This design was run with modified .lib files in place of the original ASAP7 PDK's. Gate delays, capacitances and power were changed (see the excerpt below), so these are not the results of the original ASAP7. The PDK's .lef, .gds and wire RC files are unchanged.

## src/rtl/uart_pkg.sv

```systemverilog
// Shared constants and types for the configurable UART transmitter.
// Holds the parity-mode codes, the FSM state encoding and the legal DATA_W range.
package uart_pkg;

    localparam int unsigned DATA_W_MIN = 5;
    localparam int unsigned DATA_W_MAX = 9;

    localparam logic [1:0] PAR_NONE = 2'b00;
    localparam logic [1:0] PAR_EVEN = 2'b01;
    localparam logic [1:0] PAR_ODD  = 2'b10;
    localparam logic [1:0] PAR_MARK = 2'b11;

    typedef enum logic [2:0] {
        ST_IDLE   = 3'd0,
        ST_START  = 3'd1,
        ST_DATA   = 3'd2,
        ST_PARITY = 3'd3,
        ST_STOP   = 3'd4
    } tx_state_t;

    // Narrower words are zero-extended by the caller; zeros do not change the XOR.
    function automatic logic parity_bit(input logic [1:0] mode, input logic [DATA_W_MAX-1:0] data);
        case (mode)
            PAR_EVEN: return ^data;
            PAR_ODD:  return ~^data;
            PAR_MARK: return 1'b1;
            default:  return 1'b0;
        endcase
    endfunction

endpackage

```

## src/rtl/tx_fifo.sv

```systemverilog
// Synchronous FIFO for the UART transmitter: power-of-two depth, wrapping pointers,
// occupancy counter; push is ignored when full and pop is ignored when empty.
module tx_fifo #(
    parameter int unsigned WIDTH = 8,
    parameter int unsigned DEPTH = 4
) (
    input  logic                             clk,
    input  logic                             reset,
    input  logic                             push,
    input  logic [WIDTH-1:0]                 push_data,
    input  logic                             pop,
    output logic [WIDTH-1:0]                 pop_data,
    output logic                             full,
    output logic                             empty,
    output logic [$clog2(DEPTH+1)-1:0]       level
);

    localparam int unsigned PW = $clog2(DEPTH);
    localparam int unsigned LW = $clog2(DEPTH+1);

    logic [WIDTH-1:0] mem [DEPTH];
    logic [PW-1:0]    wr_ptr;
    logic [PW-1:0]    rd_ptr;
    logic             do_push;
    logic             do_pop;

    assign full     = (level == LW'(DEPTH));
    assign empty    = (level == '0);
    assign do_push  = push && !full;
    assign do_pop   = pop && !empty;
    assign pop_data = mem[rd_ptr];

    always_ff @(posedge clk) begin
        if (reset) begin
            wr_ptr <= '0;
            rd_ptr <= '0;
            level  <= '0;
        end else begin
            if (do_push) wr_ptr <= wr_ptr + PW'(1);
            if (do_pop)  rd_ptr <= rd_ptr + PW'(1);
            case ({do_push, do_pop})
                2'b10:   level <= level + LW'(1);
                2'b01:   level <= level - LW'(1);
                default: level <= level;
            endcase
        end
    end

    always_ff @(posedge clk) begin
        if (do_push) mem[wr_ptr] <= push_data;
    end

endmodule

```

## src/rtl/uart_tx_cfg.sv

```systemverilog
// UART transmitter with a transmit FIFO, run-time parity mode and 1/2 stop bits.
// Frame configuration is captured when a word is popped, so it holds for the whole frame.
module uart_tx_cfg
    import uart_pkg::*;
#(
    parameter int unsigned DATA_W       = 8,
    parameter int unsigned CLKS_PER_BIT = 16,
    parameter int unsigned FIFO_DEPTH   = 4
) (
    input  logic                              clk,
    input  logic                              reset,
    input  logic                              tx_valid,
    input  logic [DATA_W-1:0]                 tx_data_in,
    output logic                              tx_ready,
    input  logic [1:0]                        parity_mode,
    input  logic                              two_stop,
    output logic                              tx_data_out,
    output logic                              tx_busy,
    output logic [$clog2(FIFO_DEPTH+1)-1:0]   fifo_level
);

    localparam int unsigned   CW       = $clog2(CLKS_PER_BIT);
    localparam int unsigned   IW       = $clog2(DATA_W);
    localparam logic [CW-1:0] CNT_LAST = CW'(CLKS_PER_BIT - 1);
    localparam logic [IW-1:0] IDX_LAST = IW'(DATA_W - 1);

    if (DATA_W < DATA_W_MIN || DATA_W > DATA_W_MAX || CLKS_PER_BIT < 2 ||
        FIFO_DEPTH < 2 || (FIFO_DEPTH & (FIFO_DEPTH - 1)) != 0) begin : g_bad_params
        $error("uart_tx_cfg: illegal parameter set");
    end

    tx_state_t         state;
    tx_state_t         state_next;
    logic              load;
    logic              line_next;
    logic [CW-1:0]     baud_cnt;
    logic              bit_end;
    logic [IW-1:0]     bit_idx;
    logic              stop_idx;
    logic [DATA_W-1:0] shift_q;
    logic              par_bit_q;
    logic              par_en_q;
    logic              two_stop_q;
    logic              fifo_full;
    logic              fifo_empty;
    logic [DATA_W-1:0] fifo_data;

    tx_fifo #(.WIDTH(DATA_W), .DEPTH(FIFO_DEPTH)) u_fifo (
        .clk       (clk),
        .reset     (reset),
        .push      (tx_valid),
        .push_data (tx_data_in),
        .pop       (load),
        .pop_data  (fifo_data),
        .full      (fifo_full),
        .empty     (fifo_empty),
        .level     (fifo_level)
    );

    assign tx_ready = !fifo_full;
    assign tx_busy  = (state != ST_IDLE) || !fifo_empty;
    assign bit_end  = (baud_cnt == CNT_LAST);

    always_ff @(posedge clk) begin
        if (reset) state <= ST_IDLE;
        else       state <= state_next;
    end

    // load marks every entry into START; it is also the FIFO pop.
    always_comb begin
        state_next = state;
        load       = 1'b0;
        unique case (state)
            ST_IDLE: if (!fifo_empty) begin
                state_next = ST_START;
                load       = 1'b1;
            end
            ST_START:  if (bit_end) state_next = ST_DATA;
            ST_DATA:   if (bit_end && bit_idx == IDX_LAST) state_next = par_en_q ? ST_PARITY : ST_STOP;
            ST_PARITY: if (bit_end) state_next = ST_STOP;
            ST_STOP: if (bit_end && stop_idx == two_stop_q) begin
                if (!fifo_empty) begin
                    state_next = ST_START;
                    load       = 1'b1;
                end else begin
                    state_next = ST_IDLE;
                end
            end
            default: state_next = ST_IDLE;
        endcase
    end

    // Line value for the current state; registered below, so the line lags the state by one cycle.
    always_comb begin
        line_next = 1'b1;
        case (state)
            ST_START:  line_next = 1'b0;
            ST_DATA:   line_next = shift_q[0];
            ST_PARITY: line_next = par_bit_q;
            default:   line_next = 1'b1;
        endcase
    end

    always_ff @(posedge clk) begin
        if (reset) begin
            tx_data_out <= 1'b1;
            baud_cnt    <= '0;
            bit_idx     <= '0;
            stop_idx    <= 1'b0;
            shift_q     <= '0;
            par_bit_q   <= 1'b0;
            par_en_q    <= 1'b0;
            two_stop_q  <= 1'b0;
        end else begin
            tx_data_out <= line_next;
            if (state == ST_IDLE || bit_end) baud_cnt <= '0;
            else                             baud_cnt <= baud_cnt + CW'(1);
            if (load) begin
                shift_q    <= fifo_data;
                par_bit_q  <= parity_bit(parity_mode, DATA_W_MAX'(fifo_data));
                par_en_q   <= (parity_mode != PAR_NONE);
                two_stop_q <= two_stop;
                bit_idx    <= '0;
                stop_idx   <= 1'b0;
            end else if (bit_end) begin
                if (state == ST_DATA) begin
                    shift_q <= shift_q >> 1;
                    bit_idx <= bit_idx + IW'(1);
                end
                if (state == ST_STOP) stop_idx <= ~stop_idx;
            end
        end
    end

endmodule
```

## config.mk

```make
export PLATFORM = asap7
export DESIGN_NAME = uart_tx_cfg
export DESIGN_NICKNAME = d
export VERILOG_FILES = /design/src/rtl/uart_pkg.sv /design/src/rtl/tx_fifo.sv /design/src/rtl/uart_tx_cfg.sv
export SDC_FILE = /design/constraint.sdc
export NUM_CORES = 1
export LEC_CHECK = 0
export BUFFER_PORTS_ARGS = -buffer_cell BUFx2_ASAP7_75t_R
export CORE_ASPECT_RATIO = 1.4
export CORE_MARGIN = 3
export CORE_UTILIZATION = 25
export CORNER = TC
export DETAILED_ROUTE_END_ITERATION = 16
export RECOVER_POWER = 100
export SLEW_MARGIN = 30
export SYNTH_ARGS = -nofsm -noshare
export SYNTH_HDL_FRONTEND = slang
export SYNTH_HIERARCHICAL = 1
export SYNTH_MINIMUM_KEEP_SIZE = 0
export SYNTH_SLANG_ARGS = --single-unit
export TC_NLDM_LIB_FILES = /design/modified/asap7sc7p5t_AO_RVT_TT_nldm_211120.lib /design/modified/asap7sc7p5t_INVBUF_RVT_TT_nldm_220122.lib /design/modified/asap7sc7p5t_OA_RVT_TT_nldm_211120.lib /design/modified/asap7sc7p5t_SIMPLE_RVT_TT_nldm_211120.lib /design/modified/asap7sc7p5t_SEQ_RVT_TT_nldm_220123.lib
```

## constraint.sdc

```tcl
# times in ps, capacitances in fF
create_clock -name clk -period 240 [get_ports clk]
set_input_delay 72 -clock clk [delete_from_list [all_inputs] [get_ports clk]]
set_output_delay 72 -clock clk [all_outputs]
set_load 1 [all_outputs]
```

## asap7_excerpts/config.mk

```make
# Excerpt of asap7/config.mk
# A value set with ?= is a default, which the design's own settings replace.
export DONT_USE_CELLS          = *x1p*_ASAP7* *xp*_ASAP7*
export DONT_USE_CELLS          += SDF* ICG*
export PLACE_DENSITY ?= 0.60
export MIN_ROUTING_LAYER       ?= M2
export MIN_CLK_ROUTING_LAYER   ?= M4
export MAX_ROUTING_LAYER       ?= M7
```

## asap7_excerpts/tech.lef

```lef
# Excerpt of asap7/lef/asap7_tech_1x_201209.lef
LAYER M1
  TYPE ROUTING ;
  DIRECTION VERTICAL ;
  PITCH 0.036 ;
  WIDTH 0.018 ;
END M1
LAYER M2
  TYPE ROUTING ;
  DIRECTION HORIZONTAL ;
  WIDTH 0.018 ;
  PITCH 0.045 0.036 ;
END M2
LAYER M3
  TYPE ROUTING ;
  DIRECTION VERTICAL ;
  PITCH 0.036 ;
  WIDTH 0.018 ;
END M3
LAYER M4
  TYPE ROUTING ;
  DIRECTION HORIZONTAL ;
  PITCH 0.048 ;
  WIDTH 0.024 ;
END M4
LAYER M5
  TYPE ROUTING ;
  DIRECTION VERTICAL ;
  PITCH 0.048 ;
  WIDTH 0.024 ;
END M5
LAYER M6
  TYPE ROUTING ;
  DIRECTION HORIZONTAL ;
  PITCH 0.064 ;
  WIDTH 0.032 ;
END M6
LAYER M7
  TYPE ROUTING ;
  DIRECTION VERTICAL ;
  PITCH 0.064 ;
  WIDTH 0.032 ;
  TYPE ROUTING ;
  DIRECTION VERTICAL ;
END M7
# Excerpt of asap7/lef/asap7sc7p5t_28_R_1x_220121a.lef
SITE asap7sc7p5t
  CLASS CORE ;
  SIZE 0.054 BY 0.270 ;
END asap7sc7p5t
```

## asap7_excerpts/setRC.tcl

```tcl
# Excerpt of asap7/setRC.tcl
# Resistance in kohm and capacitance in fF, per um of wire. Final timing uses extracted values instead.
set_layer_rc -layer M2 -resistance 4.62311E-02 -capacitance 1.84542E-01
set_layer_rc -layer M3 -resistance 3.63251E-02 -capacitance 1.53955E-01
set_layer_rc -layer M4 -resistance 2.03083E-02 -capacitance 1.89434E-01
set_layer_rc -layer M5 -resistance 1.93005E-02 -capacitance 1.71593E-01
set_layer_rc -layer M6 -resistance 1.18619E-02 -capacitance 1.76146E-01
set_layer_rc -layer M7 -resistance 1.25311E-02 -capacitance 1.47030E-01
set_wire_rc -signal -resistance 3.23151E-02 -capacitance 1.73323E-01
set_wire_rc -clock -resistance 5.13971E-02 -capacitance 1.44549E-01
```

## asap7_excerpts/modified/cells.lib

```liberty
/* Modified .lib (not the original ASAP7 values) */
/* An excerpt, not the whole library; the values are the modified ones that the flow read. Cells:
   for some kinds of gate, the type with the most total area after synthesis of the first run. It
   also covers part of the worst setup path after synthesis of the first run. Delay tables are given
   for some arcs of that path, cut to the rows and columns near its slews and loads. Where several
   tables fit an arc's edges, the slowest sets its delay; tables that set no delay on this path are
   left out. Further tables are examples, with their first few index points only. Units and nominal
   conditions, the same in each file, are given once. Other cells, attributes and tables are
   omitted. */
/* /design/modified/asap7sc7p5t_AO_RVT_TT_nldm_211120.lib (modified) */
library (asap7sc7p5t_AO_RVT_TT_nldm_211120) {
  delay_model : table_lookup;
  capacitive_load_unit (1,ff);
  leakage_power_unit : "1pW";
  time_unit : "1ps";
  voltage_unit : "1V";
  nom_voltage : 0.7;
  lu_table_template (delay_template_7x7_x1) {
    variable_1 : input_net_transition;
    variable_2 : total_output_net_capacitance;
  }
  power_lut_template (power_template_7x7_x1) {
    variable_1 : input_transition_time;
    variable_2 : total_output_net_capacitance;
  }
  cell (AO21x1_ASAP7_75t_R) {
    area : 0.08748;
    leakage_power () {
      value : 65.5198;
    }
    pin (Y) {
      direction : output;
      function : "(A1 * A2) + (B)";
      max_capacitance : 46.08;
      internal_power () {
        related_pin : "B";
        when : "(!A1 * !A2)";
        rise_power (power_template_7x7_x1) {
          index_1 ("5, 10, 20");
          index_2 ("0.72, 1.44, 2.88");
          values ( \
            "0.164747, 0.171355, 0.176765", \
            "0.157967, 0.164201, 0.16981", \
            "0.151323, 0.156577, 0.163655" \
          );
        }
      }
    }
    pin (A1) {
      direction : input;
      capacitance : 0.600507;
      rise_capacitance : 0.600507;
      fall_capacitance : 0.591277;
    }
    pin (A2) {
      direction : input;
      capacitance : 0.615622;
      rise_capacitance : 0.615622;
      fall_capacitance : 0.615179;
    }
    pin (B) {
      direction : input;
      capacitance : 0.616396;
      rise_capacitance : 0.609671;
      fall_capacitance : 0.616396;
    }
  }
  cell (AO221x2_ASAP7_75t_R) {
    area : 0.16038;
    pin (Y) {
      direction : output;
      function : "(A1 * A2) + (B1 * B2) + (C)";
      max_capacitance : 92.16;
      timing () {
        related_pin : "C";
        timing_sense : positive_unate;
        timing_type : combinational;
        when : "(A1 * !A2 * B1 * !B2)";
        cell_fall (delay_template_7x7_x1) {
          index_1 ("5, 10");
          index_2 ("1.44, 2.88");
          values ( \
            "24.7827, 27.6636", \
            "25.6571, 28.5385" \
          );
        }
      }
    }
    pin (A1) {
      direction : input;
      capacitance : 0.509058;
      rise_capacitance : 0.501549;
      fall_capacitance : 0.509058;
    }
    pin (A2) {
      direction : input;
      capacitance : 0.472105;
      rise_capacitance : 0.469957;
      fall_capacitance : 0.472105;
    }
    pin (B1) {
      direction : input;
      capacitance : 0.558964;
      rise_capacitance : 0.55876;
      fall_capacitance : 0.558964;
    }
    pin (B2) {
      direction : input;
      capacitance : 0.523493;
      rise_capacitance : 0.523493;
      fall_capacitance : 0.517541;
    }
    pin (C) {
      direction : input;
      capacitance : 0.519786;
      rise_capacitance : 0.512684;
      fall_capacitance : 0.519786;
    }
  }
}
/* /design/modified/asap7sc7p5t_INVBUF_RVT_TT_nldm_220122.lib (modified) */
library (asap7sc7p5t_INVBUF_RVT_TT_nldm_211120) {
  lu_table_template (delay_template_7x7_x1) {
    variable_1 : input_net_transition;
    variable_2 : total_output_net_capacitance;
  }
  cell (BUFx6f_ASAP7_75t_R) {
    area : 0.1458;
    leakage_power () {
      value : 249.656;
    }
    pin (Y) {
      direction : output;
      function : "A";
      max_capacitance : 184.32;
      timing () {
        related_pin : "A";
        timing_sense : positive_unate;
        timing_type : combinational;
        cell_rise (delay_template_7x7_x1) {
          index_1 ("5, 10");
          index_2 ("2.88, 5.76, 11.52");
          values ( \
            "11.6042, 13.5172, 16.8767", \
            "12.9717, 14.8808, 18.245" \
          );
        }
      }
    }
    pin (A) {
      direction : input;
      capacitance : 1.44344;
      rise_capacitance : 1.44203;
      fall_capacitance : 1.44344;
    }
  }
  cell (INVx1_ASAP7_75t_R) {
    area : 0.04374;
    leakage_power () {
      value : 45.0197;
    }
    pin (Y) {
      direction : output;
      function : "!A";
      max_capacitance : 46.08;
      timing () {
        related_pin : "A";
        timing_sense : negative_unate;
        timing_type : combinational;
        cell_fall (delay_template_7x7_x1) {
          index_1 ("20, 40, 80");
          index_2 ("2.88, 5.76");
          values ( \
            "18.0337, 27.1431", \
            "24.0915, 34.348", \
            "32.5327, 46.1996" \
          );
        }
      }
    }
    pin (A) {
      direction : input;
      capacitance : 0.700519;
      rise_capacitance : 0.700519;
      fall_capacitance : 0.700201;
    }
  }
}
/* /design/modified/asap7sc7p5t_OA_RVT_TT_nldm_211120.lib (modified) */
library (asap7sc7p5t_OA_RVT_TT_nldm_211120) {
  lu_table_template (delay_template_7x7_x1) {
    variable_1 : input_net_transition;
    variable_2 : total_output_net_capacitance;
  }
  cell (OA211x2_ASAP7_75t_R) {
    area : 0.11664;
    pin (Y) {
      direction : output;
      function : "(A1 * B * C) + (A2 * B * C)";
      max_capacitance : 92.16;
      timing () {
        related_pin : "C";
        timing_sense : positive_unate;
        timing_type : combinational;
        when : "(A1 * A2 * B)";
        cell_fall (delay_template_7x7_x1) {
          index_1 ("20, 40");
          index_2 ("1.44, 2.88, 5.76");
          values ( \
            "23.5782, 25.8597, 29.4494", \
            "27.8734, 30.1516, 33.7633" \
          );
        }
      }
    }
    pin (A1) {
      direction : input;
      capacitance : 0.546663;
      rise_capacitance : 0.541098;
      fall_capacitance : 0.546663;
    }
    pin (A2) {
      direction : input;
      capacitance : 0.578937;
      rise_capacitance : 0.578649;
      fall_capacitance : 0.578937;
    }
    pin (B) {
      direction : input;
      capacitance : 0.441069;
      rise_capacitance : 0.441069;
      fall_capacitance : 0.434055;
    }
    pin (C) {
      direction : input;
      capacitance : 0.452988;
      rise_capacitance : 0.452988;
      fall_capacitance : 0.443359;
    }
  }
  cell (OA21x2_ASAP7_75t_R) {
    area : 0.10206;
    leakage_power () {
      value : 161.818;
    }
    pin (Y) {
      direction : output;
      function : "(A1 * B) + (A2 * B)";
      max_capacitance : 92.16;
    }
    pin (A1) {
      direction : input;
      capacitance : 0.621246;
      rise_capacitance : 0.612802;
      fall_capacitance : 0.621246;
    }
    pin (A2) {
      direction : input;
      capacitance : 0.655078;
      rise_capacitance : 0.653995;
      fall_capacitance : 0.655078;
    }
    pin (B) {
      direction : input;
      capacitance : 0.641372;
      rise_capacitance : 0.641372;
      fall_capacitance : 0.632924;
    }
  }
}
/* /design/modified/asap7sc7p5t_SIMPLE_RVT_TT_nldm_211120.lib (modified) */
library (asap7sc7p5t_SIMPLE_RVT_TT_nldm_211120) {
  lu_table_template (delay_template_7x7_x1) {
    variable_1 : input_net_transition;
    variable_2 : total_output_net_capacitance;
  }
  power_lut_template (power_template_7x7_x1) {
    variable_1 : input_transition_time;
    variable_2 : total_output_net_capacitance;
  }
  cell (AND3x1_ASAP7_75t_R) {
    area : 0.08748;
    leakage_power () {
      value : 60.456;
    }
    pin (Y) {
      direction : output;
      function : "(A * B * C)";
      max_capacitance : 46.08;
      timing () {
        related_pin : "A";
        timing_sense : positive_unate;
        timing_type : combinational;
        cell_rise (delay_template_7x7_x1) {
          index_1 ("5, 10, 20");
          index_2 ("0.72, 1.44, 2.88");
          values ( \
            "14.018, 16.4388, 20.5787", \
            "14.8474, 17.2984, 21.3907", \
            "16.6817, 19.0622, 23.1949" \
          );
        }
      }
    }
    pin (A) {
      direction : input;
      capacitance : 0.672321;
      rise_capacitance : 0.671576;
      fall_capacitance : 0.672321;
    }
    pin (B) {
      direction : input;
      capacitance : 0.630437;
      rise_capacitance : 0.630437;
      fall_capacitance : 0.616855;
    }
    pin (C) {
      direction : input;
      capacitance : 0.629611;
      rise_capacitance : 0.629611;
      fall_capacitance : 0.614776;
    }
  }
  cell (NAND2x1_ASAP7_75t_R) {
    area : 0.08748;
    leakage_power () {
      value : 69.339;
    }
    pin (Y) {
      direction : output;
      function : "(!A) + (!B)";
      max_capacitance : 46.08;
      timing () {
        related_pin : "A";
        timing_sense : negative_unate;
        timing_type : combinational;
        cell_rise (delay_template_7x7_x1) {
          index_1 ("5, 10, 20");
          index_2 ("0.72, 1.44, 2.88");
          values ( \
            "6.01872, 7.73795, 11.0912", \
            "7.01365, 8.78932, 12.1314", \
            "9.13541, 10.8776, 14.2611" \
          );
        }
      }
      internal_power () {
        related_pin : "B";
        rise_power (power_template_7x7_x1) {
          index_1 ("5, 10");
          index_2 ("0.72, 1.44, 2.88");
          values ( \
            "0.269514, 0.280235, 0.288918", \
            "0.258911, 0.267311, 0.277027" \
          );
        }
      }
    }
    pin (A) {
      direction : input;
      capacitance : 0.802048;
      rise_capacitance : 0.802048;
      fall_capacitance : 0.772717;
    }
    pin (B) {
      direction : input;
      capacitance : 0.802168;
      rise_capacitance : 0.800963;
      fall_capacitance : 0.802168;
    }
  }
  cell (NOR2x1_ASAP7_75t_R) {
    area : 0.08748;
    leakage_power () {
      value : 66.4709;
    }
    pin (Y) {
      direction : output;
      function : "(!A * !B)";
      max_capacitance : 46.08;
    }
    pin (A) {
      direction : input;
      capacitance : 0.921251;
      rise_capacitance : 0.886644;
      fall_capacitance : 0.921251;
    }
    pin (B) {
      direction : input;
      capacitance : 0.935806;
      rise_capacitance : 0.935806;
      fall_capacitance : 0.933533;
    }
  }
  cell (NOR3x1_ASAP7_75t_R) {
    area : 0.16038;
    pin (Y) {
      direction : output;
      function : "(!A * !B * !C)";
      max_capacitance : 46.08;
      timing () {
        related_pin : "B";
        timing_sense : negative_unate;
        timing_type : combinational;
        cell_fall (delay_template_7x7_x1) {
          index_1 ("10, 20");
          index_2 ("0.72, 1.44");
          values ( \
            "8.37984, 10.1027", \
            "10.6504, 12.459" \
          );
        }
      }
    }
    pin (A) {
      direction : input;
      capacitance : 1.21057;
      rise_capacitance : 1.21057;
      fall_capacitance : 1.20774;
    }
    pin (B) {
      direction : input;
      capacitance : 1.17595;
      rise_capacitance : 1.12881;
      fall_capacitance : 1.17595;
    }
    pin (C) {
      direction : input;
      capacitance : 1.13638;
      rise_capacitance : 1.08427;
      fall_capacitance : 1.13638;
    }
  }
  cell (OR3x1_ASAP7_75t_R) {
    area : 0.08748;
    leakage_power () {
      value : 84.9564;
    }
    pin (Y) {
      direction : output;
      function : "(A) + (B) + (C)";
      max_capacitance : 46.08;
      timing () {
        related_pin : "A";
        timing_sense : positive_unate;
        timing_type : combinational;
        cell_rise (delay_template_7x7_x1) {
          index_1 ("5, 10");
          index_2 ("0.72, 1.44, 2.88");
          values ( \
            "6.7854, 8.34615, 11.3122", \
            "7.64, 9.1978, 12.1685" \
          );
        }
      }
    }
    pin (A) {
      direction : input;
      capacitance : 0.621084;
      rise_capacitance : 0.621084;
      fall_capacitance : 0.618883;
    }
    pin (B) {
      direction : input;
      capacitance : 0.580715;
      rise_capacitance : 0.56883;
      fall_capacitance : 0.580715;
    }
    pin (C) {
      direction : input;
      capacitance : 0.581015;
      rise_capacitance : 0.568022;
      fall_capacitance : 0.581015;
    }
  }
  cell (XNOR2x1_ASAP7_75t_R) {
    area : 0.17496;
    leakage_power () {
      value : 174.261;
    }
    pin (Y) {
      direction : output;
      function : "(A * B) + (!A * !B)";
      max_capacitance : 46.08;
      timing () {
        related_pin : "A";
        timing_sense : positive_unate;
        timing_type : combinational;
        when : "B";
        cell_fall (delay_template_7x7_x1) {
          index_1 ("10, 20, 40");
          index_2 ("0.72, 1.44, 2.88");
          values ( \
            "17.2587, 19.2429, 22.987", \
            "20.1709, 22.2041, 25.9453", \
            "24.9036, 26.9291, 30.7559" \
          );
        }
      }
    }
    pin (A) {
      direction : input;
      capacitance : 1.88425;
      rise_capacitance : 1.84309;
      fall_capacitance : 1.88425;
    }
    pin (B) {
      direction : input;
      capacitance : 1.88027;
      rise_capacitance : 1.86675;
      fall_capacitance : 1.88027;
    }
  }
}
/* /design/modified/asap7sc7p5t_SEQ_RVT_TT_nldm_220123.lib (modified) */
library (asap7sc7p5t_SEQ_RVT_TT_nldm_220123) {
  lu_table_template (delay_template_7x7) {
    variable_1 : input_net_transition;
    variable_2 : total_output_net_capacitance;
  }
  power_lut_template (passive_power_template_7x1) {
    variable_1 : input_transition_time;
  }
  cell (DFFHQNx1_ASAP7_75t_R) {
    area : 0.2916;
    leakage_power () {
      value : 158.519;
    }
    pin (QN) {
      direction : output;
      function : "IQN";
      max_capacitance : 46.08;
      timing () {
        related_pin : "CLK";
        timing_sense : non_unate;
        timing_type : rising_edge;
        cell_rise (delay_template_7x7) {
          index_1 ("5, 10, 20");
          index_2 ("1.44, 2.88, 5.76");
          values ( \
            "42.442, 48.9498, 59.862", \
            "43.8616, 50.3708, 61.2816", \
            "46.5345, 53.043, 63.9547" \
          );
        }
      }
    }
    pin (CLK) {
      direction : input;
      capacitance : 0.50322;
      rise_capacitance : 0.502935;
      fall_capacitance : 0.50322;
      internal_power () {
        when : "(!D * !QN)";
        fall_power (passive_power_template_7x1) {
          index_1 ("5, 10");
          values ( \
            "0.52793, 0.524773" \
          );
        }
      }
    }
    pin (D) {
      direction : input;
      capacitance : 0.592351;
      rise_capacitance : 0.592351;
      fall_capacitance : 0.589048;
    }
    ff (IQN,IQNN) {
      clocked_on : "CLK";
      next_state : "!D";
    }
  }
}
```

Results with the modified .lib:
After elaboration in Yosys (flattened, before gate mapping)

Memory sizes are Yosys's and may differ from the RTL's. A register that Yosys moved wholly into a read port is not among the register bits.
Index checks and enable logic that the tools add are counted.

Bitwise gates (word level): 1
$add $sub $neg: 6
Reduce and logical (&&, ||, !) cells: 23
Equal/unequal tests: 18
Multiplexer cells: 21

Operator list:

| operator              | number |
|---|---|
| $mux W8               | 3 |
| $mux W3               | 6 |
| $pmux W3 S5           | 1 |
| $ne A2 B2 Y1 const B  | 5 |
| $eq A3 B3 Y1 const B  | 3 |
| $reduce_xnor A9 Y1    | 1 |
| $reduce_xor A9 Y1     | 1 |
| $reduce_bool A2 Y1    | 4 |
| $add A3 B1 Y3 const B | 2 |
| $eq A2 B2 Y1 const B  | 3 |
| $eq A3 B2 Y1 const B  | 2 |
| $logic_not A3 Y1      | 2 |
| $pmux W1 S3           | 2 |
| $pmux W3 S2           | 1 |
| $reduce_and A2 Y1     | 3 |
| $mux W1               | 5 |
| $reduce_and A5 Y1     | 1 |
| $add A2 B1 Y2 const B | 2 |
| $add A4 B1 Y4 const B | 1 |
| $eq A2 B1 Y1 const B  | 2 |
| $eq A4 B4 Y1 const B  | 1 |
| $logic_and A1 B1 Y1   | 4 |
| $mux W2               | 2 |
| $reduce_or A2 Y1      | 2 |
| 8 further kinds       | 10 |

RAM bits: 32
Register bits: 30
Memories: 1
Logic and storage cells: 82
Output and inout bits: 6
Input port bits: 14

Memory list:

| name       | words | bits a word | rd ports | clocked after memory_dff | write ports | line          | text |
|---|---|---|---|---|---|---|---|
| u_fifo.mem | 4     | 8           | 1        | 1                        | 1           | tx_fifo.sv:21 | `logic [WIDTH-1:0] mem [DEPTH];` |

Depth between registers and ports, before layout

Gate-level depths: netlist of the first run.

Word-level depth: 7
Gate-level depth with buffers: 11
Gate-level depth less buffers: 8

Modules after synthesis

Netlist of the first run, hierarchy kept.

Modules (own cells, without submodules):

| module      | sequential area each (sq um) | cells each | instances | area each (sq um) |
|---|---|---|---|---|
| tx_fifo     | 11.956                       | 228        | 1         | 28.577 |
| uart_tx_cfg | 6.707                        | 145        | 1         | 19.027 |

Worst setup path before layout of the first run

OpenSTA, ideal clock, no wires.

Path kind: register to register
Start point: register with a tool-made name
End point: register par_bit_q
Slack: 1.6 ps
Stages on the path, launching flop included: 9
Buffers on the path: 0
Library setup time: 4.6 ps
Period minus slack after synthesis: 238.4 ps
Required time: 235.4 ps
Arrival: 233.9 ps
Path through: DFFHQNx1 > INVx1 > OA211x2 > AO21x1 > XNOR2x1 > XNOR2x2 > XNOR2x1 > NOR3x1 > AO221x2

RTL lines:

| what                   | line               | text |
|---|---|---|
| end signal: assignment | uart_tx_cfg.sv:120 | `par_bit_q <= parity_bit(parity_mode, DATA_W_MAX'(fifo_data));` |
| end: declaration       | uart_tx_cfg.sv:41  | `logic par_bit_q;` |

Cells and area after synthesis of the first run, for the excerpt's cell types

Instances and area:

| library cell     | number | total area (sq um) |
|---|---|---|
| DFFHQNx1         | 64     | 18.662 |
| NAND2x1          | 40     | 3.499 |
| AO21x1           | 34     | 2.974 |
| OA21x2           | 29     | 2.960 |
| OA211x2          | 22     | 2.566 |
| NOR2x1           | 24     | 2.100 |
| AND3x1           | 22     | 1.925 |
| INVx1            | 43     | 1.881 |
| XNOR2x1          | 7      | 1.225 |
| BUFx6f           | 7      | 1.021 |
| OR3x1            | 9      | 0.787 |
| AO221x2          | 1      | 0.160 |
| NOR3x1           | 1      | 0.160 |
| other types (23) | 70     | 7.684 |
| all cells        | 373    | 47.604 |

Slew, load and delay along the worst setup path after synthesis of the first run

OpenSTA, ideal clock, no wires.

Path kind: register to register
Clock arrival at the launching flip-flop: 0.0 ps

Arc by arc:

| library cell | timing arc | edges      | input slew (ps) | fanout | load (fF) | cell delay (ps) |
|---|---|---|---|---|---|---|
| DFFHQNx1     | CLK->QN    | rise->rise | 0.0             | 9      | 5.50      | 57.5 |
| INVx1        | A->Y       | rise->fall | 48.1            | 8      | 3.55      | 28.3 |
| OA211x2      | C->Y       | fall->fall | 33.0            | 1      | 0.62      | 25.1 |
| AO21x1       | B->Y       | fall->fall | 7.2             | 2      | 2.42      | 19.3 |
| XNOR2x1      | A->Y       | fall->fall | 14.7            | 1      | 1.21      | 20.0 |
| XNOR2x2      | A->Y       | fall->rise | 13.2            | 1      | 1.84      | 28.5 |
| XNOR2x1      | A->Y       | rise->rise | 12.7            | 2      | 1.63      | 21.2 |
| NOR3x1       | B->Y       | rise->fall | 19.8            | 1      | 0.52      | 10.1 |
| AO221x2      | C->Y       | fall->fall | 9.7             | 1      | 0.59      | 23.9 |

Arrival: 233.9 ps
Required time: 235.4 ps
Slack: 1.6 ps

Results with the modified .lib:
==> results.txt, run 1 <==
The run finished with clean final reports. The clock reaches the later pin of the worst-skew pair after 49 ps. Busiest layer in global routing: M3.

Counting I/O delays and the setup requirement, the final critical path takes 233 ps. Power spread over the standard cell area amounts to 21,900 nW/um^2. After detailed routing, the number of remaining DRC violations is 0. The die is 22.3 um tall. In the final layout, the multi-input gates occupy 24.5 um^2. For this configuration, the core starts out at a cell density of 25.7%. Of the cells placed in the final design, the portion with a size suffix greater than 1 is 34.6%.

The core area is 185 um^2, and the final wirelength is 827 um. The first-pass iteration count of the detailed router came out at 2. During synthesis, Yosys emitted a total of 33 warnings. Net count of the mapped netlist: 387. Timing would allow up to 4290 MHz.

Registers take 18.7 um^2. The required time of the worst setup path came out at 285 ps. The clock skew after layout came out at 3.56 ps. In this run the static leakage power is 33.5 nW. For the reported max-cap violation count, the log shows 0.

The cell count after synthesis was 373; the count of standard-cell rows was 59. The depth of the worst register-to-register path is 9, and the setup-violating endpoint count in the final report is 0. Capture instance of the worst register-to-register path: par_bit_q. The worst-case IR drop observed on VDD is 4080 uV. The buffers plus inverters on the worst setup path was 1. The ratio of final minimum period to clock period is 97.1%, and the number of antenna-violating nets in the routed design is 0. TritonCTS built the clock tree. The run gives 39.2% as the sequential-to-total area share from yosys stat. The most frequently used flop master after synthesis is DFFHQNx1_ASAP7_75t_R. For this design, the slowest cell found on the critical path is DFFHQNx1_ASAP7_75t_R. Startpoint of the lowest-slack hold path: tx_data_in[5]. The number of hold buffers added after CTS was 0. In this design, the largest share of critical-path delay is due to XOR/XNOR gates. Across all hold checks on the routed design, the worst slack comes to 36.2 ps. The library cell used most frequently in the layout, excluding fill and tap cells, is DFFHQNx1_ASAP7_75t_R. The register-to-register setup slack is 7 ps. In the global route stage, M3 resource usage came out at 5.40%. The tools report the CTS H-tree depth as 3.

The tools report the sort of element at the start of the critical path as a flop. Averaged over all synthesized cells, the footprint is 0.128 um^2. Critical path's most frequent cell: XNOR2x1_ASAP7_75t_R. Share of async-settable or async-resettable flops after synthesis: 0%.

Port buffering added 19 buffers. The buffer depth of the longest clock path is 2. The tree is rooted in a BUFx4_ASAP7_75t_R. The number of placed instances, taps included is 503, and the number of sinks handled by clock tree synthesis is 64.

The worst stage delay on the critical path came out at 46 ps. Dividing the detail-routed wire length by the instance count gives 1.58 um. In this run the count of I/O pins placed on the die edge is 20. The top cell types in the final layout, fill and taps aside, are 63 x DFFHQNx1_ASAP7_75t_R, 44 x INVx1_ASAP7_75t_R, 42 x NAND2x1_ASAP7_75t_R, 34 x AO21x1_ASAP7_75t_R, 29 x OA21x2_ASAP7_75t_R.

The layout has 893 filler cells. The HPWL after detailed placement is 625 um. The worst setup path is captured at a flop. The die covers 394 um^2. The setup TNS was 0 ps; the routing usage on M4 was 1.19%. For the initial DRC count, the log shows 40. Global routing consumed, on the M2 layer, 5.05% of the routing resources. The average vias per placed instance came out at 5.81.

Traced cell by cell, the critical path runs through BUFx6f -> NAND2x1 -> OA211x2 -> AO21x1 -> XNOR2x1 -> XNOR2x2 -> XNOR2x1 -> NOR3x1 -> AO221x2. Class of the most critical setup path: reg2reg. The class of the most critical hold timing path was in2reg. The number of failing hold endpoints at the final stage is 0.

The tools report the worst-case hold path end point as u_fifo/mem[2][5]. For the number of pins exceeding their max-slew limit in the final report, the log shows 0. The die is 17.7 um wide. Setup repair after global routing left no endpoint under its margin. The pin slew with the least headroom to its limit is 102 ps.

Counting instances, the worst hold path has a depth of 2. For this run the aggregate overflow at the end of global routing stands at 0. The flip-flop and latch count after synthesis was 64; the global-route wire length before repair was 1340 um.

The run gives 36 as the distinct cell type count of the synthesized netlist. The number of clock buffers added by TritonCTS is 9. Across all layers, the routed design uses 3,052 vias.

For this run, the number of standard cells in the final layout without fillers is 525. The tools report the net total in the final layout as 418. In this run the worst path has a maximum fanout of 32. Headroom to the max-slew limit came out at 68.2%. Clock-pin slew was measured on the worst setup and hold paths at 17 ps. 0 antenna diodes ended up in the layout. For the worst setup path, the data arrival time is 278 ps. The cell area after synthesis is 47.6 um^2.

Routability-driven placement finished with a final weighted congestion of 0.505. The run gives 2.60% as the overall routing resource usage. Entering global routing, the biggest net connects 33 pins. The area growth from synthesis to layout is 12.9%. The tools report the via count of the first global-routing pass as 2,930.
## worst max path at each step
stage | depth (start not counted) | endpoint | startpoint
6_report | 9 | par_bit_q | flop
5_1_grt | 9 | par_bit_q | flop
4_1_cts | 5 | tx_ready | u_fifo/level[2]
3_5_place_dp | 9 | par_bit_q | flop
3_3_place_gp | 9 | par_bit_q | flop
2_1_floorplan | 8 | par_bit_q | flop
## repair_timing
action | in CTS | in global routing
gates resized for setup | 2 | 1
endpoints found under the setup margin | 2 | 2
setup buffers | 3 | 5
## state kept, by name (all words and copies together), names as in the netlist, named ones only
name	cells
bit_idx	3
tx_data_out	1
state	3
par_en_q	1
par_bit_q	1
baud_cnt	4
u_fifo/mem	32
shift_q	8
u_fifo/rd_ptr	2
u_fifo/wr_ptr	2
stop_idx	1
two_stop_q	1
u_fifo/level	3
## logic make-up (layout without fill, tap and decap cells)
logic type / count (synthesis) / count (layout) / synth area share, %
buffers and inverters: 66 / 100 / 8.85
AO/OA/AOI/OAI: 101 / 101 / 22.1
AND/OR/NAND/NOR: 127 / 127 / 24.5
XOR/XNOR: 15 / 15 / 5.33
flip-flops: 64 / 64 / 39.2
## synth_stat cells, types with 4 or more instances
master / n / area (um^2)
BUFx3_ASAP7_75t_R: 5 / 0.437
OR3x1_ASAP7_75t_R: 9 / 0.787
AND3x1_ASAP7_75t_R: 22 / 1.92
NAND2x1_ASAP7_75t_R: 40 / 3.50
NOR2x1_ASAP7_75t_R: 24 / 2.10
OAI21x1_ASAP7_75t_R: 6 / 0.700
OA211x2_ASAP7_75t_R: 22 / 2.57
OA21x2_ASAP7_75t_R: 29 / 2.96
BUFx6f_ASAP7_75t_R: 7 / 1.02
AO21x1_ASAP7_75t_R: 34 / 2.97
DFFHQNx1_ASAP7_75t_R: 64 / 18.7
AND2x2_ASAP7_75t_R: 17 / 1.49
BUFx2_ASAP7_75t_R: 6 / 0.437
INVx1_ASAP7_75t_R: 43 / 1.88
AOI21x1_ASAP7_75t_R: 4 / 0.467
XNOR2x1_ASAP7_75t_R: 7 / 1.22
## through the flow
stage	worst slack (ps)	utilization, %	total power [W]	cell area [um^2]
after floorplan	1.55	-	0.000870	47.6
after global placement	12.6	27.8	0.000900	51.5
after CTS	2.90	29.0	0.00118	53.6
after detailed placement	10.3	27.8	0.000903	51.5
after global routing	0.0183	29.1	0.00122	53.7
final	6.86	29.1	0.00118	53.7
## power breakdown
part	total, W	switching [W]	internal, W	leakage, nW
registers	0.000458	0.0000501	0.000408	9.97
clock network	0.000279	0.000117	0.000162	1.45
logic	0.000441	0.000165	0.000276	22.1
## routing by layer
layer,part of all wire (%),routed length [um]
M2,39,321
M3,51,425
M4,6.3,52
M5,3.3,27
M6,0,0
M7,0,0
## cell type report
type                    instances  share of cell area (%)
clock buffers                  13                    3.17
clock inverters                 1                   0.163
inverters                      46                    3.85
multi-input cells             243                    45.6
flip-flops and latches         64                    34.8
well taps                     118                    6.40
repair buffers                 40                    6.08
No activity file was read; power rests on OpenSTA's default activity.
==> run 2, diff against run 1 <==
--- a/config.mk
+++ b/config.mk
@@ -11,7 +11,7 @@
 export CORE_UTILIZATION = 25
 export CORNER = TC
 export DETAILED_ROUTE_END_ITERATION = 16
-export RECOVER_POWER = 100
+export RECOVER_POWER = 50
 export SLEW_MARGIN = 30
 export SYNTH_ARGS = -nofsm -noshare
 export SYNTH_HDL_FRONTEND = slang
Results with the modified .lib:
==> run 2 against run 1 <==
Effect of this change: count of clock-buffer cells in the layout stayed put; clock power hardly changed; critical path type unchanged; combinational power hardly changed; critical endpoint unchanged; fmax stayed put; setup slack stayed put; flip-flop and latch count stayed put; global-route usage stayed put; hold slack stayed put; register-to-register slack hardly changed; clock skew stayed put.
==> results.txt, run 2 (synthesis gave the netlist of run 1 again) <==
Core area: 185 um^2 (unchanged). The global-route wire length before repair was 1340 um (unchanged); the number of ports placed on the die boundary was 20 (unchanged). The wire length on M3 was 425 um (unchanged). The number of fill cells is 895 (+0.22%), and the routed length on M4 is 52 um (unchanged). The number of placed instances, taps included is 503 (unchanged), and the final hold slack is 36.2 ps (unchanged). For the register-to-register setup slack, the log shows 7 ps (about the same). Setup repair after global routing left no endpoint under its margin. The total power density per cell area was 21,900 nW/um^2 (about the same). The number of port buffers was 19 (unchanged); the share of final-layout standard cells stronger than drive strength 1 was 34.6% (unchanged).

For the first-pass iteration count of the detailed router, the log shows 2 (unchanged). The largest net degree at the start of global routing is 33 (unchanged), and the clock-pin transition on the worst setup and hold timing paths is 17 ps (about the same). The logs give 525 (unchanged) for the final non-filler cell total and 5.40% (unchanged) for the fraction of M3 tracks used by global routing. Leaving out fill and tap cells, the most frequent cells in the layout are 63 x DFFHQNx1_ASAP7_75t_R, 44 x INVx1_ASAP7_75t_R, 42 x NAND2x1_ASAP7_75t_R, 34 x AO21x1_ASAP7_75t_R, 29 x OA21x2_ASAP7_75t_R.

The worst hold path terminates at u_fifo/mem[2][5]. Clock tree synthesis selected as its root buffer the cell BUFx4_ASAP7_75t_R. The horizontal die dimension was 17.7 um (unchanged). The clock period minus worst slack works out to 233 ps (unchanged). The count of standard-cell rows is 59 (unchanged), and the die extent in y is 22.3 um (unchanged).

The tools report the M2 layer usage reported by global route as 5.05% (unchanged). The signed area change from the synthesized netlist to the final layout is 13.0% (about the same), and the depth of the worst register-to-register path is 9 (unchanged). The tools report the buffer depth of the longest clock path as 2 (unchanged). The register with the most flip-flops in the final layout is u_fifo/mem. Routed wire length per instance: 1.58 um (unchanged).

Post-detailed-placement half-perimeter wirelength: 625 um (unchanged). The worst setup path is captured at a flop. In the final layout, the registers with the most flip-flops are u_fifo/mem (32), shift_q (8), baud_cnt (4).

The tools report the setup TNS as 0 ps (unchanged). The class of the most critical setup path was reg2reg. The number of cells on the worst hold path was 2 (unchanged); the net total in the final layout was 418 (unchanged).

The commonest non-fill, non-tap cell in the layout was DFFHQNx1_ASAP7_75t_R. The average vias per placed instance came out at 5.81 (unchanged). The run gives 4080 uV (about the same) as the maximum VDD drop. The required time of the worst setup path was 285 ps (about the same); the buffers plus inverters on the worst setup path was 1 (unchanged). The worst relative slew slack is 68.2% (unchanged).

The final total power was 0.00118 W (+0.10%). Among the stages of the critical path, the cell type that occurs most often is XNOR2x1_ASAP7_75t_R. Final wirelength: 827 um (unchanged). The routed via count is 3,052 (unchanged).

The CTS H-tree depth is 3 (unchanged), and the number of flip-flops under the largest register name is 32 (unchanged). The ratio of final minimum period to clock period was 97.1% (unchanged); the reported max-cap violation count was 0 (unchanged). The number of sinks handled by clock tree synthesis was 64 (unchanged). The class of the most critical hold timing path is in2reg. TritonCTS built the clock tree. The worst stage delay on the critical path is 46 ps (about the same). The number of design rule violations left after detail routing was 0 (unchanged); the via count of the first global-routing pass was 2,930 (unchanged). The total stage count of the critical path was 9 (unchanged). For the clock buffer count from CTS, the log shows 9 (unchanged). The busiest layer in global routing was M3. The detailed-routing wirelength on M2 was 321 um (unchanged). The die outline area was 394 um^2 (unchanged); the initial DRC count was 40 (unchanged).

The startpoint identified for the worst hold timing path is tx_data_in[5]. The overall routing resource usage is 2.60% (unchanged). Grouping stages by cell kind, the critical path spends the most delay in XOR/XNOR gates. The highest attainable clock frequency is 4290 MHz (unchanged), and the setup-violating endpoint count in the final report is 0 (unchanged). For the total overflow reported by the global router, the log shows 0 (unchanged). For the antenna cell count, the log shows 0 (unchanged). In this run the critical register-to-register path is captured at par_bit_q.

The tools report the sort of element at the start of the critical path as a flop. For the number of antenna-violating nets in the routed design, the log shows 0 (unchanged). The run gives 25.7% (unchanged) as the initial cell density of the core. Clock skew after layout: 3.56 ps (unchanged). Number of pins exceeding their max-slew limit in the final report: 0 (unchanged). Walking the worst path, the cells encountered are BUFx6f -> NAND2x1 -> OA211x2 -> AO21x1 -> XNOR2x1 -> XNOR2x2 -> XNOR2x1 -> NOR3x1 -> AO221x2. The largest fanout of any net on the critical path was 32 (unchanged); the static leakage was 33.6 nW (+0.19%). The logs give 49 ps (about the same) for the insertion delay to the later sink of the worst-skew pair and 0.505 (unchanged) for the routability congestion estimate. The cell with the largest stage delay on the worst path is DFFHQNx1_ASAP7_75t_R. The flow ran to the end, and the final reports show no timing, DRC or antenna violations. Pin slew with the least headroom to its limit: 102 ps (unchanged).

Routing usage on M4: 1.19% (unchanged). For the critical path data arrival time, the log shows 278 ps (about the same). The tools report the number of failing hold endpoints at the final stage as 0 (unchanged).
run 2: cell type report:
| cell class | instances | area, um^2 | share of cell area [%] |
|---|---|---|---|
| timing repair buffer | 40 | 3.30 | 6.13 |
| tap | 118 | 3.44 | 6.40 |
| multi-input combinational | 243 | 24.5 | 45.6 |
| sequential | 64 | 18.7 | 34.7 |
| clock buffer | 13 | 1.71 | 3.17 |
| inverter | 46 | 2.07 | 3.85 |
| clock inverter | 1 | 0.0875 | 0.163 |
run 2: power by group:
group          internal (W)  switching, W  total (W)
Clock              0.000162      0.000117   0.000279
Combinational      0.000277      0.000165   0.000442
Sequential         0.000408     0.0000502   0.000458
run 2: metrics by stage:
stage	worst slack, ps	utilization, %	area [um^2]
2_1_floorplan	1.55	-	47.6
3_3_place_gp	12.6	27.8	51.5
3_5_place_dp	10.3	27.8	51.5
4_1_cts	2.90	29.0	53.6
5_1_grt	0.0183	29.1	53.8
6_report	6.86	29.1	53.8
run 2: worst max path at each step:
| stage | start | end |
|---|---|---|
| final | flop | par_bit_q |
| after CTS | u_fifo/level[2] | tx_ready |
| after floorplan | flop | par_bit_q |
| after detailed placement | flop | par_bit_q |
| after global routing | flop | par_bit_q |
| after global placement | flop | par_bit_q |
run 2: timing repair:
item | 4_1_cts | 5_1_grt
setup endpoints to repair | 2 | 2
setup buffers | 3 | 5
hold buffers | 0 | 0
pin swaps | 0 | 0
gates resized for setup | 2 | 1
run 2: worst reg2reg max path: stages (launching register included):
cell and delay [ps]:
DFFHQNx1_ASAP7_75t_R 46, BUFx6f_ASAP7_75t_R 26, NAND2x1_ASAP7_75t_R 13, OA211x2_ASAP7_75t_R 19, AO21x1_ASAP7_75t_R 20, XNOR2x1_ASAP7_75t_R 20, XNOR2x2_ASAP7_75t_R 28, XNOR2x1_ASAP7_75t_R 22
NOR3x1_ASAP7_75t_R 11, AO221x2_ASAP7_75t_R 24
run 2: metal layers:
| layer | share of wire [%] | vias to the layer above |
|---|---|---|
| M1 | - | 1277 |
| M2 | 39 | 1660 |
| M3 | 51 | 90 |
| M4 | 6.3 | 25 |
| M5 | 3.3 | 0 |
| M6 | 0 | 0 |
| M7 | 0 | - |
==> run 3, diff against run 2 <==
--- a/config.mk
+++ b/config.mk
@@ -7,15 +7,13 @@
 export LEC_CHECK = 0
 export BUFFER_PORTS_ARGS = -buffer_cell BUFx2_ASAP7_75t_R
 export CORE_ASPECT_RATIO = 1.4
-export CORE_MARGIN = 3
 export CORE_UTILIZATION = 25
 export CORNER = TC
 export DETAILED_ROUTE_END_ITERATION = 16
+export GPL_TIMING_DRIVEN = 0
 export RECOVER_POWER = 50
 export SLEW_MARGIN = 30
 export SYNTH_ARGS = -nofsm -noshare
 export SYNTH_HDL_FRONTEND = slang
-export SYNTH_HIERARCHICAL = 1
-export SYNTH_MINIMUM_KEEP_SIZE = 0
 export SYNTH_SLANG_ARGS = --single-unit
 export TC_NLDM_LIB_FILES = /design/modified/asap7sc7p5t_AO_RVT_TT_nldm_211120.lib /design/modified/asap7sc7p5t_INVBUF_RVT_TT_nldm_220122.lib /design/modified/asap7sc7p5t_OA_RVT_TT_nldm_211120.lib /design/modified/asap7sc7p5t_SIMPLE_RVT_TT_nldm_211120.lib /design/modified/asap7sc7p5t_SEQ_RVT_TT_nldm_220123.lib
Results with the modified .lib:
==> run 3 against run 2 <==
Effect of this change: clock power fell by 3%; sequential share of layout area fell by 3.2 points; synthesized area rose by 9.6%.
==> results.txt, run 3 <==
The run finished with clean final reports. The final design area excluding fillers was 59.3 um^2 (+10%). Type of element capturing the critical path: an output pin. Clock period minus worst slack: 234 ps (+0.486 ps). Class of the most critical setup path: reg2out. The synthesized-area fraction occupied by and/or/nand/nor cells is 21.1% (-3.4 points). The share of async-settable or async-resettable flops after synthesis is 0% (unchanged). The run gives 376 (-2.8%) as the net count of the mapped netlist. Sequential cell area: 18.7 um^2 (+0.16%). For hold timing, the worst endpoint is u_fifo.mem[1][5]. The final wirelength is 916 um (+11%), and the number of fill cells is 933 (+4.2%). The run gives 2 (unchanged) as the buffer depth of the longest clock path. The logs give 64 (unchanged) for the number of sinks handled by clock tree synthesis and 0 (unchanged) for the number of antenna-violating nets in the routed design. The share of final-layout standard cells stronger than drive strength 1 was 42.6% (+8.0 points).

The combinational family with the most area after synthesis is compound AO/OA/AOI/OAI gates. The net total in the final layout is 408 (-2.4%), and the adder-cell share of the synthesized area is 0% (unchanged). The die outline area is 271 um^2 (-31%). The biggest area contributor in the post-synthesis netlist is DFFHQNx1_ASAP7_75t_R. The largest registers in the layout are u_fifo.mem (32), shift_q (8), baud_cnt (4).

The tools report the critical path data arrival time as 162 ps (-117 ps). Combined area of the multi-input logic cells: 30.2 um^2 (+23%). More flip-flops sit in one register than any other, and that register is u_fifo.mem. The library cells used most frequently in the layout, excluding fill and tap cells, are 61 x DFFHQNx1_ASAP7_75t_R, 43 x NOR2x1_ASAP7_75t_R, 34 x AO21x1_ASAP7_75t_R, 32 x BUFx2_ASAP7_75t_R, 31 x AND2x2_ASAP7_75t_R. Overall routing resource usage: 4.38% (+1.8 points). The routability congestion estimate is 0.537 (+6.4%), and the average vias per placed instance is 6.00 (+3.3%). For the final worst setup slack, the log shows 6.37 ps (-0.486 ps). The required time of the worst setup path is 168 ps (-117 ps), and the final hold slack is 36.9 ps (+0.740 ps).

The logs give 0 (unchanged) for the antenna cell count and 20 (unchanged) for the number of ports placed on the die boundary. The number of port buffers is 19 (unchanged), and the sequential-to-total area share from yosys stat is 35.8% (-3.4 points). Register-to-register setup slack: 12 ps (+5 ps). Setup repair after global routing left no endpoint under its margin.

The total power density per cell area was 34,400 nW/um^2 (+57%). The run gives 0 (unchanged) as the setup-violating endpoint count in the final report. The worst hold path begins at tx_data_in[5].

The tools report the insertion delay to the later sink of the worst-skew pair as 52 ps (+2 ps). The run gives 0.00204 W (+73%) as the final total power. Routed via count: 3,152 (+3.3%). The run gives 207 um^2 (+12%) as the core area. Clock skew after layout: 5.34 ps (+1.78 ps). The tools report the pre-CTS setup slack as -5.03 ps (-15.3 ps). Among all cell types in the netlist, the one instantiated most often is DFFHQNx1_ASAP7_75t_R. The logs give 1 (-97%) for the total of warnings raised by yosys and 0 (unchanged) for the reported max-cap violation count. Sorting the synthesized cells by how often they occur yields 64 x DFFHQNx1_ASAP7_75t_R, 43 x NOR2x1_ASAP7_75t_R, 34 x AO21x1_ASAP7_75t_R. TritonCTS built the clock tree. Number of cells on the worst hold path: 2 (unchanged). For the cell count after synthesis, the log shows 362 (-2.9%).

The final standard cell utilization of the core is 28.7% (-0.40 points), and the largest fanout of any net on the critical path is 4 (-88%). Top layer reached by signal wires: M5. The routed wire length per instance works out to 1.74 um (+11%). The library cell used most frequently in the layout, excluding fill and tap cells, is DFFHQNx1_ASAP7_75t_R.

The pin slew with the least headroom to its limit works out to 52.6 ps (-49.2 ps). The number of flip-flops under the largest register name was 32 (unchanged); the signed area change from the synthesized netlist to the final layout was 13.5%. In this run the critical register-to-register path is captured at par_bit_q. The clock-pin transition on the worst setup and hold timing paths was 20 ps (+3 ps). Area after detailed placement: 57.3 um^2 (+11%). The tools report the number of design rule violations left after detail routing as 0 (unchanged). The routed length on M4 is 37 um (-29%), and the horizontal die dimension is 14.2 um (-20%). The number of pins exceeding their max-slew limit in the final report was 0 (unchanged); the share of the synthesized area in compound gates (AO/OA/AOI/OAI) was 33.9% (+12 points). The via count of the first global-routing pass is 3,189 (+8.8%). After synthesis, the cell types taking the most area are DFFHQNx1_ASAP7_75t_R 36%, AO211x2_ASAP7_75t_R 13%, NOR2x1_ASAP7_75t_R 7.2%, AO21x1_ASAP7_75t_R 5.7%, AOI211x1_ASAP7_75t_R 5.7%. The top cell type's share of synthesized area was 35.8% (-3.4 points); the initial DRC count was 56 (+40%). The count of hold buffers inserted by post-cts repair was 0 (unchanged); the distinct cell type count of the synthesized netlist was 29 (-19%). The root buffer cell chosen for the clock tree is BUFx4_ASAP7_75t_R. The ratio of final minimum period to clock period is 97.3% (+0.20 points), and the clock buffer count from CTS is 9 (unchanged). In this run the worst hold path is classified as in2reg. Sort of element at the start of the critical path: a flop. The flip-flop and latch count after synthesis came out at 64 (unchanged). Worst relative slew slack: 83.6% (+15 points). Detailed-routing wirelength on M2: 332 um (+3.4%). The post-detailed-placement half-perimeter wirelength is 736 um (+18%), and the initial cell density of the core is 25.3% (-0.48 points). The depth of the worst register-to-register path was 9 (unchanged); the static leakage was 32.8 nW (-2.4%). The parity-gate share of the synthesized area counting xor and xnor cells is 2.77% (-2.6 points), and the global-route wire length before repair is 1520 um (+13%). The run gives 52.2 um^2 (+9.6%) as the cell area after synthesis. The maximum VDD drop is 5610 uV (+38%), and the first-pass iteration count of the detailed router is 3 (+1). For the number of failing hold endpoints at the final stage, the log shows 0 (unchanged).

The run gives 526 um (+24%) as the wire length on M3. The die extent in y is 19.1 um (-14%). The largest net degree at the start of global routing was 13 (-61%). Average instance area after synthesis: 0.144 um^2 (+13%).

The highest attainable clock frequency is 4280 MHz (-0.21%). The CTS H-tree depth is 3 (unchanged), and the count of standard-cell rows is 63 (+6.8%). For this run, the leading register cell type out of synthesis is DFFHQNx1_ASAP7_75t_R. For the total overflow reported by the global router, the log shows 0 (unchanged).
==> run 3: layout make-up <==
type                            count  share of cell area (%)
Buffer                             22                    3.91
Clock buffer                       11                    2.24
Clock inverter                      5                   0.738
Inverter                           20                    1.72
Multi-Input combinational cell    256                    50.9
Sequential cell                    64                    31.6
Tap cell                          126                    6.20
Timing Repair Buffer               21                    2.73
==> run 3: per-stage QoR <==
step                      instances  TNS [ps]
final                           525         0
after global routing            525         0
after floorplan                 362         0
after global placement          507     -6.18
after CTS                       524         0
after detailed placement        507     -5.03
==> run 3: how the worst max path moves through the flow <==
| stage | end | startpoint | cells past startpoint |
|---|---|---|---|
| finish | tx_ready | u_fifo.level[0] | 4 |
| global route | tx_busy | state[2] | 4 |
| CTS | par_bit_q | flop | 8 |
| detailed placement | par_bit_q | flop | 8 |
| global placement | par_bit_q | flop | 8 |
| floorplan | par_bit_q | flop | 8 |
==> run 3: kinds of logic after synthesis <==
| kind of cell | count (synthesis) |
|---|---|
| XOR/XNOR | 9 |
| AO/OA/AOI/OAI | 123 |
| flip-flops | 64 |
| buffers and inverters | 42 |
| AND/OR/NAND/NOR | 124 |
==> run 3: power breakdown <==
part | total [W] | switching (W) | internal [W]
Sequential | 0.000588 | 0.000107 | 0.000480
Clock | 0.000270 | 0.000136 | 0.000134
Combinational | 0.00118 | 0.000440 | 0.000742
==> run 3: routing by layer <==
metal	up-vias	global-route usage (%)
M1	1346	-
M2	1706	8.13
M3	81	10.3
M4	19	1.21
M5	0	1.26
M6	0	0
M7	-	0
==> run 3: worst max-delay path: stages, from the launching register on <==
cell	delay, ps
DFFHQNx2_ASAP7_75t_R	57
NAND2x1_ASAP7_75t_R	14
OR2x2_ASAP7_75t_R	10
BUFx2_ASAP7_75t_R	15
BUFx2_ASAP7_75t_R	15
==> run 3: repair_timing <==
item                       4_1_cts  5_1_grt
setup buffers                    1        1
gates resized for setup          2        1
setup endpoints to repair        2        2
